[src/rtl/cell_settle_ctr.sv]
// Loadable 4-bit down-counter that
// paces the settle wait per vector.
module cell_settle_ctr (
  input  logic       clk,
  input  logic       rst_n,
  input  logic       load,
  input  logic       dec,
  input  logic [3:0] value,
  output logic       zero
);

  logic [3:0] count;

  always_ff @(posedge clk or negedge rst_n) begin
    if (!rst_n) begin
      count <= 4'd0;
    end else if (load) begin
      count <= value;
    end else if (dec && count != 4'd0) begin
      count <= count - 4'd1;
    end
  end

  assign zero = (count == 4'd0);

endmodule

[config.mk]
export PLATFORM = asap7
export DESIGN_NAME = cell_settle_ctr
export DESIGN_NICKNAME = d
export VERILOG_FILES = /design/src/rtl/cell_settle_ctr.sv
export SDC_FILE = /design/constraint.sdc
export NUM_CORES = 1
export LEC_CHECK = 0
export ABC_AREA = 0
export BUFFER_PORTS_ARGS = -buffer_cell BUFx2_ASAP7_75t_R
export CORE_AREA = 1.5 1.5 5.6 5.8
export CORNER = BC
export DETAILED_ROUTE_END_ITERATION = 12
export DIE_AREA = 0 0 7.1 7.3
export MAX_ROUTING_LAYER = M5
export SKIP_CTS_REPAIR_TIMING = 1
export SYNTH_ARGS = -nofsm -noshare
export SYNTH_HDL_FRONTEND = slang
export SYNTH_SLANG_ARGS = --single-unit
[constraint.sdc]
# times in ps, capacitances in fF
create_clock -name clk -period 161 [get_ports clk]
set_clock_uncertainty 10 [all_clocks]
set_input_delay 24.15 -clock clk [delete_from_list [all_inputs] [get_ports clk]]
set_output_delay 24.15 -clock clk [all_outputs]
set_load 10 [all_outputs]
### Word level (Yosys, flattened, before mapping)

Index checks and enable logic that the tools add are counted.

| storage, ports and cells | value |
|---|---|
| bits of input ports | 8 |
| memories | 0 |
| output and inout port bits | 1 |
| latch bits | 0 |
| register bits | 4 |
| memory bits (read-only) | 0 |
| RAM bits | 0 |
| logic and storage cells | 8 |

| operators by class | value |
|---|---|
| divide/modulo/power cells | 0 |
| bitwise operators | 0 |
| equal/unequal tests | 0 |
| reductions and logical operators | 4 |
| $mul | 0 |
| shift operators | 0 |
| mux-type cells | 2 |
| $add $sub $neg | 1 |
| $lt $le $gt $ge | 0 |

Operators by type and width:

| cell | count |
|---|---|
| 2-to-1 mux 4 bit | 2 |
| zero test 4 bit | 1 |
| nonzero test 4 bit | 1 |
| subtractor 4 x 1 -> 4 bit, second input constant | 1 |
| nonzero test 2 bit | 1 |
| logical AND 1 bit | 1 |

### Longest topological paths before layout

Gate-level depths: netlist (run 1).

| depth | value |
|---|---|
| word-level depth | 4 |
| mapped depth | 4 |
| gate-level depth less buffers | 3 |

### Least setup slack after synthesis (run 1)

OpenSTA, ideal clock, no wires.

| timing | value |
|---|---|
| path kind | register to register |
| start | register count[0] |
| end | register count[0] |
| required time | 145.1 ps |
| buffers on the path | 0 |
| path slack | 8.7 ps |
| period minus slack after synthesis | 152.3 ps |
| data arrival time | 136.4 ps |
| library setup time | 5.9 ps |
| stages on the path, launching flop included | 4 |
| cells stage by stage | DFFASRHQNx1 AND4x2 INVx2 AO222x2 |

| between the ends | value |
|---|---|
| word-level cells in the longest chain between the ends | 3 |
| elaborated cells on any way between the ends | 6 |
| those cells by class | 1 x add/sub; 2 x mux; 3 x reduce/logical |

Ends and longest elaborated chain:

| element | line | RTL |
|---|---|---|
| start, declared | 12 | `logic [3:0] count;` |
| start signal, assigned | 18 | `count <= value;` |
| start signal, assigned | 20 | `count <= count - 4'd1;` |
| subtractor 4 x 1 -> 4 bit / nonzero test 4 bit (equally long branches) | 20, 19 |  |
| 2-to-1 mux 4 bit / logical AND 1 bit (equally long branches) | 19 | `end else if (dec && count != 4'd0) begin` |
| 2-to-1 mux 4 bit / nonzero test 2 bit (equally long branches) | - |  |

Parallel ways exist; a longest one is shown, timed or not. The select of a mux whose other input is x is not followed.
A chain may end at the register's enable or synchronous reset.

### Worst setup path in the final report (run 1)

| timing | value |
|---|---|
| start | register count[2] |
| end | output zero |

| between the ends | value |
|---|---|
| word-level cells in the longest chain between the ends | 1 |

Ends and longest elaborated chain:

| element | line | RTL |
|---|---|---|
| zero test 4 bit | 24 | `assign zero = (count == 4'd0);` |
| end, declared | 9 | `output logic zero` |

No other way between the ends.

==> results.ini, run 1 <==
[grt]
grt_pass1_wl_um = 134
groute.usage.overall_pct = 2.88
grt_max_degree = 8
grt_pass1_vias = 326
grt-ovfl-total = 0

[routing]
via_count = 329
post_drt_wl_per_cell_um = 1.08
first_pass_iters = 1
wl_um = 81
wl_m4_um = 5
top_layer_used = M5
drt_iter0_drc = 0
wl_m2_um = 30
drtAntennaViolNets = 0
via_per_inst = 4.39
drc = 0
dr_wl_m3_um = 38

[final_layout]
max_flop_register = count
seqCellArea_um2 = 1.52
largest_reg_flops = 4
num-fill-cells = 97
nets = 55
drive_gt1_share_pct = 55.6
biggestRegsByFlops = count (4)
diodes = 0
multi_input_area_um2 = 1.92
area_growth_pct = 61.5
finalInstanceArea_um2 = 6.05

[placement]
dp_hpwl_um = 68.4
io_buffers = 8
pre_cts_ws_ps = 19.9
place_area_um2 = 5.44
place.gp.congestion = 0.472

[synthesis]
synth_compound_area_share_pct = 26.5
synth_comb_area_leader = compound AO/OA/AOI/OAI gates
ys_types = 15
ys_seq_elements = 4
synthesis.instances = 26
ys_warn_count = 1
syn_area_um2 = 3.75
synth_xor_xnor_area_share_pct = 0
yosysSeqAreaShare_pct = 40.5
yosys.area_share.adder_pct = 0
synth-simple-area-share_pct = 24.9
syn_area_per_cell_um2 = 0.144

[timing]
finalHoldViolCount = 0
rsz0062_at_grt = no
relSlewSlack_pct = 91.6
worstMarginPinSlew_ps = 27.0
fmax_mhz = 6340
post-route-min-period_ps = 158
worst_slack_ps = 3.27
period_share_pct = 98.0
finalSetupViolCount = 0
slew_violations = 0

[critical_path]
arrival_ps = 124
endpoint_kind = output pin
critPathKind = register to output pin
crit_required_ps = 127
critPathLaunchType = register
cp_max_fo = 3

[floorplanning]
fp.dieArea_um2 = 51.8
start_util_pct = 22.8
die_w_um = 7.10
ioPinCount = 9
die_y_um = 7.30
row_count = 15
core_um2 = 16.4

[outcome]
status = complete, no violations

[clock_network]
clockRootBuffer = BUFx2
clk_path_buf_depth = 2
cts-htree-levels = 1
cts_buffers = 3
clk_latency_ps = 25
clock_sink_count = 4
cts_tree = done
clk_pin_slew_ps = 7

[power]
cellLeakagePower_nw = 2.66
ir_worst_vdd_mv = 3.24
p_per_area_nw_per_um2 = 19300

[min_path]
hold_class = primary input to register

[job]
drv_cap = 0

[Yosys cell counts (all sizes together)]
cell type  n  area share (%)
AND3       3             7.0
OR2        2             4.7
AO222      1             4.7
DFFASRHQN  4              40
NOR2       2             4.7
BUF        1             1.9
TIEHI      1             1.2
AO21       1             2.3
INV        4             5.1
OA31       2              12
AND4       2             6.2
NAND2      1             2.3
AOI21      1             3.1
AOI211     1             4.7
[cell usage in the layout (no fill, tap or decap)]
master       instances
AND3x1               3
AND4x2               2
AO21x1               1
AO222x2              1
AOI211x1             1
AOI21x1              1
BUFx2               12
BUFx3                4
BUFx6f               1
DFFASRHQNx1          4
INVx1                3
INVx2                1
NAND2x1              1
NOR2x1               2
OA31x2               2
OR2x2                2
TIEHIx1              4
[power breakdown]
group | internal [mW] | switching [mW] | total [mW] | leakage, nW
clock network | 0.0245 | 0.0150 | 0.0395 | 0.130
logic | 0.0201 | 0.0173 | 0.0375 | 2.06
registers | 0.0360 | 0.00399 | 0.0400 | 0.474
total | 0.0807 | 0.0363 | 0.117 | 2.66
[cell type report]
cell class	instances	area share (%)
inverter	4	3.13
tie	4	2.89
tap	30	14.5
sequential	4	25.1
timing repair buffer	14	19.0
clock buffer	3	3.61
multi-input combinational	16	31.8
[routing by layer]
| metal | track usage [%] | vias up |
|---|---|---|
| M1 | - | 125 |
| M2 | 3.87 | 179 |
| M3 | 3.97 | 17 |
| M4 | 1.30 | 8 |
| M5 | 1.87 | 0 |
| M6 | - | 0 |
| M7 | - | - |
[through the flow]
stage	utilization, %	hold WS [ps]	setup TNS, ps	cells	total power [mW]
after floorplan	-	-2.75	0	29	0.0625
after global placement	33.2	12.7	0	68	0.0725
after detailed placement	33.2	12.7	0	68	0.0728
after CTS	34.5	-16.9	-7.76	71	0.113
after global routing	36.9	1.45	0	75	0.121
final	36.9	1.54	0	75	0.117
[logic make-up after synthesis]
logic type | count (synthesis)
compound gates | 6
buf+inv | 5
flops | 4
other cells | 1
simple gates | 10
[critical path: stages (launching register included)]
cell and delay, ps:
DFFASRHQNx1 46, AND4x2 32, BUFx6f 18
[final timing paths]
check / startpoint / end / slack, ps / depth (start not counted)
max: count[2] / zero / 3 / 2
min: value[3] / count[3] / 2 / 2
max reg2reg: count[1] / count[2] / 9 / 4
min reg2reg: count[1] / count[1] / 54 / 2
max in group asynchronous: rst_n / count[1] / 124 / 3
min in group asynchronous: rst_n / count[3] / 6 / 3
No activity file was read; power rests on OpenSTA's default activity.
==> run 2: changes to the inputs <==
--- a/config.mk
+++ b/config.mk
@@ -8,2 +8,3 @@
 export ABC_AREA = 0
+export ABC_CLOCK_PERIOD_IN_PS = 161
 export BUFFER_PORTS_ARGS = -buffer_cell BUFx2_ASAP7_75t_R
==> constraint.sdc (replaced) <==
# times in ps, capacitances in fF
create_clock -name clk -period 161 [get_ports clk]
set_clock_uncertainty 10 [all_clocks]
set_input_delay 16.1 -clock clk [delete_from_list [all_inputs] [get_ports clk]]
set_output_delay 16.1 -clock clk [all_outputs]
set_load 10 [all_outputs]
==> run 2 against run 1 <==
  * Cell count rose by 2.7%
  * Register-to-register slack improved by 5 ps
  * Design area up 1.4%
  * Combinational power shrank 3%
  * Global-route usage shrank 0.11 points
  * Maximum frequency is 1.1% higher
  * Total power increased by 1.6%
  * Sequential power is 2% higher
  * Via count shrank 3.0%
  * Clock power up 5%
  * Sequential share of layout area decreased by 0.36 points
==> results.ini, run 2 (synthesis results as in run 1) <==
[final_layout]
nets = 57  ; was 55
diodes = 0  ; unchanged
num-fill-cells = 93  ; was 97
fin_cells = 77  ; was 75
max_flop_register = count  ; unchanged
drive_gt1_share_pct = 57.4  ; was 55.6%
area_growth_pct = 63.8  ; was 61.5%
layout_commonest_cell = BUFx2  ; unchanged
layout_common_cells = BUFx2 (14), BUFx3 (5), DFFASRHQNx1 (4), TIEHIx1 (4)  ; was BUFx2 (12), DFFASRHQNx1 (4), TIEHIx1 (4), BUFx3 (4)
largest_reg_flops = 4  ; unchanged
multi_input_area_um2 = 1.92  ; unchanged
biggestRegsByFlops = count (4)  ; unchanged
seqCellArea_um2 = 1.52  ; unchanged
post-route-util_pct = 37.4  ; was 36.9%

[power]
pwr-share-comb_pct = 30.7  ; was 32.0%
cellLeakagePower_nw = 2.67  ; was 2.66 nW
total_power_uw = 119  ; was 117 uW
seqPwrFrac_pct = 34.4  ; was 34.2%
power.internal_uw = 80.7  ; about the same
switchingPower_uw = 38.2  ; was 36.3 uW
clkPwrFrac_pct = 34.8  ; was 33.8%
power_switching_share_pct = 32.1  ; was 31.1%
ir_worst_vdd_mv = 4.32  ; was 3.24 mV
p_per_area_nw_per_um2 = 19400  ; was 19300 nW/um2

[min_path]
hold_class = primary input to register  ; unchanged
hold_start = value[0]  ; was value[3]

[outcome]
status = complete, no violations  ; unchanged

[placement]
io_buffers = 8  ; unchanged
place.gp.congestion = 0.471  ; was 0.472
dp.cells = 68  ; unchanged
dp_hpwl_um = 65.1  ; was 68.4 um

[routing]
via_per_inst = 4.14  ; was 4.39
drt_iter0_drc = 5  ; was 0
drc = 0  ; unchanged
wl_m2_um = 35  ; was 30 um
drtAntennaViolNets = 0  ; unchanged
post_drt_wl_per_cell_um = 1.06  ; was 1.08 um
wl_m4_um = 9  ; was 5 um
first_pass_iters = 2  ; was 1
via_count = 319  ; was 329
dr_wl_m3_um = 34  ; was 38 um
wl_um = 82  ; was 81 um

[grt]
groute.usage.overall_pct = 2.77  ; was 2.88%
grt-ovfl-total = 0  ; unchanged
grt_max_degree = 8  ; unchanged
grt_pass1_vias = 286  ; was 326
grt_pass1_wl_um = 128  ; was 134 um

[clock_network]
cts_buffers = 3  ; unchanged
clk_latency_ps = 26  ; was 25 ps
clk_path_buf_depth = 2  ; unchanged
cts-htree-levels = 1  ; unchanged
cts_tree = done  ; unchanged
clk_pin_slew_ps = 8  ; was 7 ps
clock_sink_count = 4  ; unchanged
clockRootBuffer = BUFx2  ; unchanged

[floorplanning]
die_w_um = 7.10  ; unchanged
fp.dieArea_um2 = 51.8  ; unchanged
start_util_pct = 22.8  ; unchanged
row_count = 15  ; unchanged
core_um2 = 16.4  ; unchanged
ioPinCount = 9  ; unchanged
die_y_um = 7.30  ; unchanged

[timing]
fin_tns_setup_ps = 0  ; unchanged
finalHoldViolCount = 0  ; unchanged
finalSetupViolCount = 0  ; unchanged
rsz0062_at_grt = no  ; unchanged
relSlewSlack_pct = 90.1  ; was 91.6%
fmax_mhz = 6410  ; was 6340 MHz
hold_ws_ps = 0.164  ; was 1.54 ps
slew_violations = 0  ; unchanged
period_share_pct = 96.9  ; was 98.0%
post-route-min-period_ps = 156  ; was 158 ps
worstMarginPinSlew_ps = 31.7  ; was 27.0 ps

[critical_path]
cp-endpoint = zero  ; unchanged
endpoint_kind = output pin  ; unchanged
crit_path_top_delay_cell = DFFASRHQNx1  ; unchanged
arrival_ps = 130  ; was 124 ps
max_stage_delay_ps = 49  ; was 46 ps
r2r_slack_ps = 14  ; was 9 ps
cp_cell_sequence = AND4x2, BUFx3  ; was AND4x2, BUFx6f
startpoint = count[1]  ; was count[2]
cp_max_fo = 4  ; was 3
r2r_cells = 4  ; unchanged
critPathKind = register to output pin  ; unchanged
r2r_start = count[3]  ; was count[1]
regToRegEndpoint = count[1]  ; was count[2]
crit_required_ps = 135  ; was 127 ps
critPathLaunchType = register  ; unchanged

[job]
drv_cap = 0  ; unchanged

-- run 2: area by class of cell --
| type | count | area share (%) |
|---|---|---|
| clock buffer | 3 | 3.56 |
| multi-input combinational | 16 | 31.4 |
| tie | 4 | 2.85 |
| tap | 30 | 14.3 |
| timing repair buffer | 16 | 20.2 |
| sequential | 4 | 24.7 |
| inverter | 4 | 3.09 |
-- run 2: routing by layer --
metal / GRT usage [%] / part of all wire [%] / vias up
M7: - / 0 / -
M6: - / 0 / 0
M5: 0.424 / 4.9 / 0
M4: 2.43 / 11 / 4
M3: 3.40 / 41 / 12
M2: 4.29 / 43 / 174
M1: - / - / 129
-- run 2: worst min-delay path by stage --
| stage | cells after the start | slack [ps] | to |
|---|---|---|---|
| after global routing | 2 | 0.3 | count[0] |
| after CTS | 1 | -26 | count[3] |
| after global placement | 1 | 4 | count[0] |
| final | 2 | 0.2 | count[0] |
| after floorplan | 0 | -11 | count[0] |
| after detailed placement | 1 | 5 | count[2] |
-- run 2: through the flow --
step	cell area [um2]	worst slack, ps
floorplan	3.88	8.67
global placement	5.44	22.4
detailed placement	5.44	20.7
CTS	5.66	-2.17
global route	6.14	1.44
finish	6.14	4.98
-- run 2: critical path, delay by kind of cell, from the launching register on --
| kind | cells | cell delay (ps) |
|---|---|---|
| DFF | 1 | 49 |
| buffers and inverters | 1 | 22 |
| and+or+nand+nor | 1 | 32 |
-- run 2: power groups by stage --
stage,clock [mW],sequential (mW),combinational [mW]
after floorplan,0,0.0427,0.0197
after global placement,0,0.0415,0.0312
after detailed placement,0,0.0415,0.0312
after CTS,0.0420,0.0412,0.0313
after global routing,0.0437,0.0413,0.0381
final,0.0414,0.0409,0.0365
==> run 3: changes to the inputs <==
ABC_AREA = 1   (was 0)
==> run 3 against run 2 <==
  * Design area up 11%
  * Core utilization grew 4.1 points
  * Largest power group is now combinational logic
  * Cell count rose by 7.8%
  * Routed wire length is 2.4% lower
  * Clock power down 6.0%
  * Maximum frequency grew 0.68%
==> results.ini, run 3 <==
[floorplanning]
die_y_um = 7.30  ; unchanged
start_util_pct = 27.2  ; was 22.8%
ioPinCount = 9  ; unchanged
fp.dieArea_um2 = 51.8  ; unchanged
die_w_um = 7.10  ; unchanged
core_um2 = 16.4  ; unchanged
row_count = 15  ; unchanged

[synthesis]
yosysSeqAreaShare_pct = 34.0  ; was 40.5%
synthFlopType = DFFASRHQNx1  ; unchanged
ys_seq_elements = 4  ; unchanged
ys_types = 16  ; was 15
synth_area_leaders = DFFASRHQNx1 (34%), OAI21x1 (18%), NAND3x1 (7.2%), NAND2x2 (6.5%), AND2x2 (3.9%)  ; was DFFASRHQNx1 (40%), OA31x2 (12%), AND3x1 (7.0%), AND4x2 (6.2%), AO222x2 (4.7%)
ys_warn_count = 1  ; unchanged
syn_area_um2 = 4.46  ; was 3.75 um2
synth_commonest_cells = OAI21x1 (7), DFFASRHQNx1 (4), INVx1 (3)  ; was DFFASRHQNx1 (4), AND3x1 (3), INVx1 (3)
syn_area_per_cell_um2 = 0.139  ; was 0.144 um2
synth_top_cell_area_share_pct = 34.0  ; was 40.5%
synth_top_area_cell = DFFASRHQNx1  ; unchanged
synthesis.instances = 32  ; was 26
synth_most_common_cell = OAI21x1  ; was DFFASRHQNx1
async_flop_share_pct = 100  ; unchanged

[final_layout]
fin_cells = 83  ; was 77
finalInstanceArea_um2 = 6.81  ; was 6.14 um2
max_flop_register = count  ; unchanged
nets = 63  ; was 57
layout_commonest_cell = BUFx2  ; unchanged
drive_gt1_share_pct = 54.7  ; was 57.4%
biggestRegsByFlops = count (4)  ; unchanged
post-route-util_pct = 41.5  ; was 37.4%
largest_reg_flops = 4  ; unchanged
area_growth_pct = 52.6  ; was 63.8%
diodes = 0  ; unchanged
num-fill-cells = 90  ; was 93
layout_common_cells = BUFx2 (16), OAI21x1 (7), DFFASRHQNx1 (4), TIEHIx1 (4), INVx1 (3)  ; was BUFx2 (14), BUFx3 (5), DFFASRHQNx1 (4), TIEHIx1 (4)

[clock_network]
clock_sink_count = 4  ; unchanged
cts_buffers = 3  ; unchanged
clk_path_buf_depth = 2  ; unchanged
cts-htree-levels = 1  ; unchanged
clk_pin_slew_ps = 7  ; was 8 ps
cts_tree = done  ; unchanged
clockRootBuffer = BUFx2  ; unchanged
clk_latency_ps = 25  ; was 26 ps

[routing]
wl_um = 80  ; was 82 um
drtAntennaViolNets = 0  ; unchanged
drc = 0  ; unchanged
via_count = 346  ; was 319
wl_m4_um = 6  ; was 9 um
dr_wl_m3_um = 35  ; was 34 um
wl_m2_um = 36  ; was 35 um
first_pass_iters = 2  ; unchanged
via_per_inst = 4.17  ; was 4.14
drt_iter0_drc = 2  ; was 5
post_drt_wl_per_cell_um = 0.964  ; was 1.06 um

[grt]
grt_max_degree = 8  ; unchanged
grt-ovfl-total = 0  ; unchanged
grt_pass1_vias = 319  ; was 286
groute.usage.overall_pct = 2.67  ; was 2.77%
grt_pass1_wl_um = 130  ; was 128 um

[min_path]
hold_class = primary input to register  ; unchanged

[power]
total_power_uw = 151  ; was 119 uW
ir_worst_vdd_mv = 5.44  ; was 4.32 mV
cellLeakagePower_nw = 3.36  ; was 2.67 nW
p_per_area_nw_per_um2 = 22200  ; was 19400 nW/um2

[timing]
fmax_mhz = 6450  ; was 6410 MHz
worstMarginPinSlew_ps = 41.0  ; was 31.7 ps
finalSetupViolCount = 0  ; unchanged
slew_violations = 0  ; unchanged
rsz0062_at_grt = no  ; unchanged
post-route-min-period_ps = 155  ; was 156 ps
fin_tns_setup_ps = 0  ; unchanged
hold_ws_ps = 2.73  ; was 0.164 ps
worst_slack_ps = 6.04  ; was 4.98 ps
finalHoldViolCount = 0  ; unchanged
period_share_pct = 96.3  ; was 96.9%
relSlewSlack_pct = 87.2  ; was 90.1%

[placement]
dp_hpwl_um = 68.4  ; was 65.1 um
io_buffers = 8  ; unchanged
place.gp.congestion = 0.489  ; was 0.471
pre_cts_ws_ps = 19.2  ; was 20.7 ps
place_area_um2 = 6.23  ; was 5.44 um2
dp.cells = 75  ; was 68

[critical_path]
endpoint_kind = output pin  ; unchanged
critPathLaunchType = register  ; unchanged
cp_max_fo = 4  ; unchanged
critPathKind = register to output pin  ; unchanged
arrival_ps = 129  ; was 130 ps
crit_required_ps = 135  ; about the same

[outcome]
status = complete, no violations  ; unchanged

[job]
drv_cap = 0  ; unchanged

[run 3: cell count changes in the layout (fill, tap and decap cells not counted), sizes merged, moves of 2 or more]
cell | previous run | this run
OA31 | 2 | 0
AND3 | 3 | 0
NAND3 | 0 | 2
NAND2 | 1 | 4
AND2 | 0 | 3
OAI21 | 0 | 7
[run 3: worst max-delay path, cell delays in order, from the launching register on]
cell and delay [ps]:
DFFASRHQNx1 47, NAND2x2 19, NOR2x1 11, BUFx2 26
[run 3: path summary, 6_finish.rpt]
check	start	to	slack [ps]	cells after the start
hold reg to reg	count[3]	count[3]	46	2
hold / removal	load	count[0]	3	3
setup / recovery	count[0]	zero	6	3
min in group asynchronous	rst_n	count[2]	10	4
setup reg to reg	count[2]	count[0]	18	4
max in group asynchronous	rst_n	count[1]	120	4
[run 3: kinds of logic after synthesis]
group,synth area share [%]
buffers and inverters,4.25
xor gates and xnor gates,3.59
DFF,34.0
AOI/OAI and AO/OA,23.9
other,0.980
and+or+nand+nor,33.3
[run 3: cell type report]
cell class	instances	area, um2	area share [%]
multi-input cells	23	2.71	39.8
flip-flops and latches	4	1.52	22.3
clock buffers	3	0.219	3.21
tie cells	4	0.175	2.57
inverters	4	0.190	2.78
well taps	30	0.875	12.8
repair buffers	15	1.12	16.5
[run 3: power breakdown]
group	switching (mW)	internal (mW)	leakage, nW
Sequential	0.00744	0.0391	0.467
Clock	0.0144	0.0245	0.130
Combinational	0.0345	0.0313	2.76
Total	0.0563	0.0949	3.36
[run 3: routing by layer]
layer | global-route usage [%] | vias to the layer above | share of wire, %
M1 | - | 143 | -
M2 | 4.21 | 188 | 45
M3 | 3.28 | 12 | 44
M4 | 1.78 | 3 | 7.5
M5 | 0.933 | 0 | 2.5
M6 | - | 0 | 0
M7 | - | - | 0
